`src/rtl/xor_parity_acc.sv`:
```
// xor_parity_acc: serial XOR parity accumulator.
// Bits on A are consumed when B=1 while a frame is in progress. After
// FRAME_LEN bits the running XOR is latched into PAR and DONE pulses for one
// cycle.
// Optional feature macro: XOR_PARITY_CHECK_EN. When defined, one more valid
// bit is taken after the data bits as the received parity bit. That bit is
// compared against F and the result is reported on ERR in the DONE cycle.
// Without the macro there is no CHECK state and ERR is tied low.
//
// Handshake: START is a request sampled only in IDLE. A is a data bit
// qualified by B; a bit is consumed on a rising edge where B=1 and the FSM
// is in ACCUM (or CHECK). With B=0 the frame stalls indefinitely. There is
// no backpressure towards the source.
//
// o_dbg_state exposes the FSM state encoding:
//   0 = IDLE, 1 = ACCUM, 2 = CHECK, 3 = DONE_ST.
module xor_parity_acc #(
  parameter int FRAME_LEN = 8
) (
  input  logic       CLK,
  input  logic       RST,
  input  logic       START,
  input  logic       A,
  input  logic       B,
  output logic       F,
  output logic       PAR,
  output logic       DONE,
  output logic       BUSY,
  output logic [7:0] CNT,
  output logic       ERR,
  output logic [1:0] o_dbg_state
);

  // Index of the last data bit: the bit consumed while CNT equals it
  // completes the data portion of the frame.
  localparam logic [7:0] LAST_IDX = 8'(FRAME_LEN - 1);

`ifdef XOR_PARITY_CHECK_EN
  typedef enum logic [1:0] {
    IDLE    = 2'd0,
    ACCUM   = 2'd1,
    CHECK   = 2'd2,
    DONE_ST = 2'd3
  } state_t;
`else
  typedef enum logic [1:0] {
    IDLE    = 2'd0,
    ACCUM   = 2'd1,
    DONE_ST = 2'd3
  } state_t;
`endif

  state_t     r_state;
  state_t     w_state_nxt;
  logic       r_f;
  logic       r_par;
  logic [7:0] r_cnt;
  logic       w_start_frame;
  logic       w_consume;
  logic       w_enter_done;
  logic       w_par_load;

  // Next-state logic plus the per-cycle strobes the datapath uses.
  always_comb begin
    w_state_nxt   = r_state;
    w_start_frame = 1'b0;
    w_consume     = 1'b0;
    w_enter_done  = 1'b0;
    unique case (r_state)
      IDLE: begin
        if (START) begin
          w_start_frame = 1'b1;
          w_state_nxt   = ACCUM;
        end
      end
      ACCUM: begin
        if (B) begin
          w_consume = 1'b1;
          if (r_cnt == LAST_IDX) begin
`ifdef XOR_PARITY_CHECK_EN
            w_state_nxt = CHECK;
`else
            w_state_nxt  = DONE_ST;
            w_enter_done = 1'b1;
`endif
          end
        end
      end
`ifdef XOR_PARITY_CHECK_EN
      CHECK: begin
        // The received parity bit is not a data bit. It moves the FSM on,
        // but it does not touch F or CNT.
        if (B) begin
          w_state_nxt  = DONE_ST;
          w_enter_done = 1'b1;
        end
      end
`endif
      DONE_ST: begin
        // START is deliberately ignored here. A new frame can only begin
        // from IDLE on the following cycle.
        w_state_nxt = IDLE;
      end
      default: begin
        w_state_nxt = IDLE;
      end
    endcase
  end

  // Value PAR captures on entry to DONE_ST. Without the check stage, this
  // includes the last data bit consumed on that same edge.
`ifdef XOR_PARITY_CHECK_EN
  assign w_par_load = r_f;
`else
  assign w_par_load = r_f ^ A;
`endif

  // State register.
  always_ff @(posedge CLK or posedge RST) begin
    if (RST) begin
      r_state <= IDLE;
    end else begin
      r_state <= w_state_nxt;
    end
  end

  // Running XOR and bit counter. Both clear only at a frame start, so they
  // hold their final values through DONE_ST and the following IDLE cycles.
  always_ff @(posedge CLK or posedge RST) begin
    if (RST) begin
      r_f   <= 1'b0;
      r_cnt <= 8'd0;
    end else if (w_start_frame) begin
      r_f   <= 1'b0;
      r_cnt <= 8'd0;
    end else if (w_consume) begin
      r_f   <= r_f ^ A;
      r_cnt <= r_cnt + 8'd1;
    end
  end

  // Final parity, updated only when a frame actually completes.
  always_ff @(posedge CLK or posedge RST) begin
    if (RST) begin
      r_par <= 1'b0;
    end else if (w_enter_done) begin
      r_par <= w_par_load;
    end
  end

`ifdef XOR_PARITY_CHECK_EN
  logic r_err;

  // Mismatch flag: set for the DONE cycle only, cleared on every other edge.
  always_ff @(posedge CLK or posedge RST) begin
    if (RST) begin
      r_err <= 1'b0;
    end else if (w_enter_done) begin
      r_err <= r_f ^ A;
    end else begin
      r_err <= 1'b0;
    end
  end

  assign ERR  = r_err;
  assign BUSY = (r_state == ACCUM) || (r_state == CHECK);
`else
  assign ERR  = 1'b0;
  assign BUSY = (r_state == ACCUM);
`endif

  assign F           = r_f;
  assign PAR         = r_par;
  assign CNT         = r_cnt;
  assign DONE        = (r_state == DONE_ST);
  assign o_dbg_state = r_state;

endmodule

```
`config.mk`:
```
export PLATFORM = asap7
export DESIGN_NAME = xor_parity_acc
export DESIGN_NICKNAME = d
export VERILOG_FILES = /design/src/rtl/xor_parity_acc.sv
export SDC_FILE = /design/constraint.sdc
export NUM_CORES = 1
export LEC_CHECK = 0
export ABC_CLOCK_PERIOD_IN_PS = 210
export BUFFER_PORTS_ARGS = -buffer_cell BUFx2_ASAP7_75t_R
export CAP_MARGIN = 10
export CORE_MARGIN = 1
export CORE_UTILIZATION = 50
export CORNER = BC
export CTS_CLUSTER_SIZE = 25
export DETAILED_ROUTE_END_ITERATION = 8
export GPL_ROUTABILITY_DRIVEN = 0
export PLACE_DENSITY = 0.73
export SYNTH_ARGS = -nofsm -noshare
export SYNTH_HDL_FRONTEND = slang
export SYNTH_SLANG_ARGS = --single-unit
```
`constraint.sdc`:
```
# times in ps, capacitances in fF
create_clock -name CLK -period 210 [get_ports CLK]
set_clock_uncertainty 15 [all_clocks]
set_input_delay 42 -clock CLK [delete_from_list [all_inputs] [get_ports CLK]]
set_output_delay 42 -clock CLK [all_outputs]
set_load 1 [all_outputs]
```
==> impl_metrics.yaml <==
floorplan:
  die_x_um: 6.43
  die-area_um2: 41.3
  design.core.area_um2: 18.9
  start_util_pct: 51.9
  io_pins: 20
  num_rows: 16
  die_height_um: 6.43
hold_path:
  min_path_type: "primary input to asynchronous set/reset pin"
clock_network:
  cts_tree: "built"
  postCtsSetupRepairBufs: 0
  clock_sinks: 12
  clock_path_buffers: 2
  post_cts_resized: 0
  ctsHoldBuffers: 0
  clkLatencyLatePin_ps: 29
  cts_buffers: 3
  path_clk_slew_ps: 15
  cts_root_buf: "BUFx2"
  cts_max_level: 1
route:
  m4_length_um: 12
  wl_m3_um: 90
  wl_m2_um: 69
  dr.pass1.iters: 2
  avgRoutedWirePerCell_um: 1.40
  vias_per_cell: 5.77
  vias: 773
  antenna_left: 0
  drt_iter0_drc: 20
  drc: 0
  finalWirelength_um: 188
worst_setup_path:
  r2r-start: "o_dbg_state[0]"
  rr_worst_depth: 3
  cp-end-kind: "primary output"
  rr_endpoint: "CNT[6]"
  crit_path_cell_trace: "BUFx3, AND2x2, BUFx2"
  cp_slowest_cell: "DFFASRHQNx1"
  worstSetupPathType: "flop to primary output"
  reg2reg_slack_ps: 29
  cpPeakStageDelay_ps: 53
  cp.arrival_ps: 137
  cp_data_required_time_ps: 153
  crit_fanout: 6
  startpoint_type: "flop"
logic_synthesis:
  synthDistinctLibCells: 25
  syn_inst: 70
  yosysMostFrequentCell: "INVx1"
  ys_seq_elements: 12
  synth_top_area_cell: "DFFASRHQNx1"
  synthTopCellsByCount: "15 x INVx1, 12 x DFFASRHQNx1, 6 x AND3x1"
  synth_area_leaders: "DFFASRHQNx1 46%, INVx1 6.7%, AND3x1 5.4%, OR5x1 4.8%, OA21x2 4.2%"
  syn_area_um2: 9.80
  ys_seq_area_share_pct: 46.4
  synth_top_area_share_pct: 46.4
  yosysWarnings: 1
  synthArstFlopShare_pct: 100
  synth_area_per_cell_um2: 0.140
  ys.flop_type: "DFFASRHQNx1"
flow_run:
  max-cap-violations: 0
place:
  pre_cts_slack_ps: 21.2
  portBuffers: 18
  placed_cells: 131
  dp.final_hpwl_um: 151
layout:
  multiInputGateArea_um2: 4.27
  antenna_cells: 0
  seq_area_um2: 4.55
  fillers: 119
  finalNonFillerCells: 134
  final_nets: 109
  areaGrowthSynthToFinish_pct: 30.2
  fin_util_pct: 67.5
  layout-drive-gt1-share_pct: 36.3
grt:
  grtUsageTotal_pct: 5.84
  grt_pass1_wl_um: 304
  grt_pass1_vias: 723
  grt_max_degree: 13
  grtUsagem3_pct: 11.0
  use_m4_pct: 2.12
  gr-total-overflow: 0
  grt.busiest_layer: "M2"
  m2_usage_pct: 11.9
sta:
  fin_crit_sh_pct: 92.2
  clock.fmax_ghz: 5.16
  rsz0062_at_grt: "no"
  setup-tns-final_ps: 0
  slew_headroom_pct: 77.2
  holdWs_ps: 11.1
  worst_pin_slew_ps: 72.9
  setup_viol: 0
  worst_slack_ps: 16.4
  final-max-slew-violation-count: 0
  hold_violations: 0
  min_period_ps: 194
power_and_ir_drop:
  leakagePower_nw: 6.10
  ir_worst_vdd_mv: 7.96
  pwr_density_cell_mw_per_mm2: 34400
run_status:
  status: "complete, no violations"
==> kinds of logic after synthesis <==
logic type | after synthesis | share of synthesized area, %
buffers and inverters | 18 | 9.08
XOR/XNOR | 2 | 3.27
other | 2 | 0.893
AO/OA/AOI/OAI | 11 | 13.1
flip-flops | 12 | 46.4
AND/OR/NAND/NOR | 25 | 27.2
==> cell type report <==
| cell class | instances | share of cell area [%] |
|---|---|---|
| Tie cell | 13 | 4.46 |
| Multi-Input combinational cell | 38 | 33.5 |
| Timing Repair Buffer | 19 | 11.0 |
| Clock buffer | 3 | 1.71 |
| Sequential cell | 12 | 35.7 |
| Inverter | 17 | 6.40 |
| Tap cell | 32 | 7.31 |
==> registers in the layout, indices dropped and copies added, names as in the netlist <==
register and count:
CNT 8, F 1, o_dbg_state 2, PAR 1
==> cell usage in the layout, fill, tap and decap left out, types with 2 or more instances in the layout <==
| cell | instances |
|---|---|
| AO21x1 | 4 |
| OR5x1 | 4 |
| AND3x1 | 6 |
| XNOR2x2 | 2 |
| BUFx2 | 21 |
| NOR2x1 | 3 |
| OR4x1 | 2 |
| AND2x2 | 2 |
| DFFASRHQNx1 | 12 |
| OA21x2 | 4 |
| INVx1 | 15 |
| TIEHIx1 | 12 |
| AND5x1 | 2 |
==> metal layers <==
layer | up-vias | share of wire, %
M3 | 51 | 48
M5 | 0 | 8.5
M1 | 290 | -
M4 | 21 | 6.4
M6 | 0 | 0
M7 | - | 0
M2 | 411 | 37
==> how the worst max path moves through the flow <==
stage                         from     end  slack (ps)  cells after the start
CTS                 o_dbg_state[1]    BUSY          16                      3
detailed placement               B  CNT[6]          21                      5
floorplan           o_dbg_state[1]  CNT[6]          24                      4
global route        o_dbg_state[1]    BUSY          13                      3
global placement                 B  CNT[6]          23                      5
finish              o_dbg_state[1]    BUSY          16                      3
==> power breakdown <==
group	internal (mW)	leakage, nW	switching (mW)
registers	0.134	1.38	0.0427
logic	0.119	4.59	0.0968
clock network	0.0193	0.130	0.0263
==> metrics by stage <==
step	area, µm²	total power, mW
6_report	12.8	0.439
3_3_place_gp	12.5	0.392
5_1_grt	12.8	0.455
4_1_cts	12.8	0.440
3_5_place_dp	12.5	0.395
2_1_floorplan	10.3	0.331
==> worst max-delay path: cells and delay by family (launching register included) <==
family / cells / cell delay (ps)
flops: 1 / 53
buf+inv: 2 / 37
simple gates: 1 / 16
No activity file was read; power rests on OpenSTA's default activity.
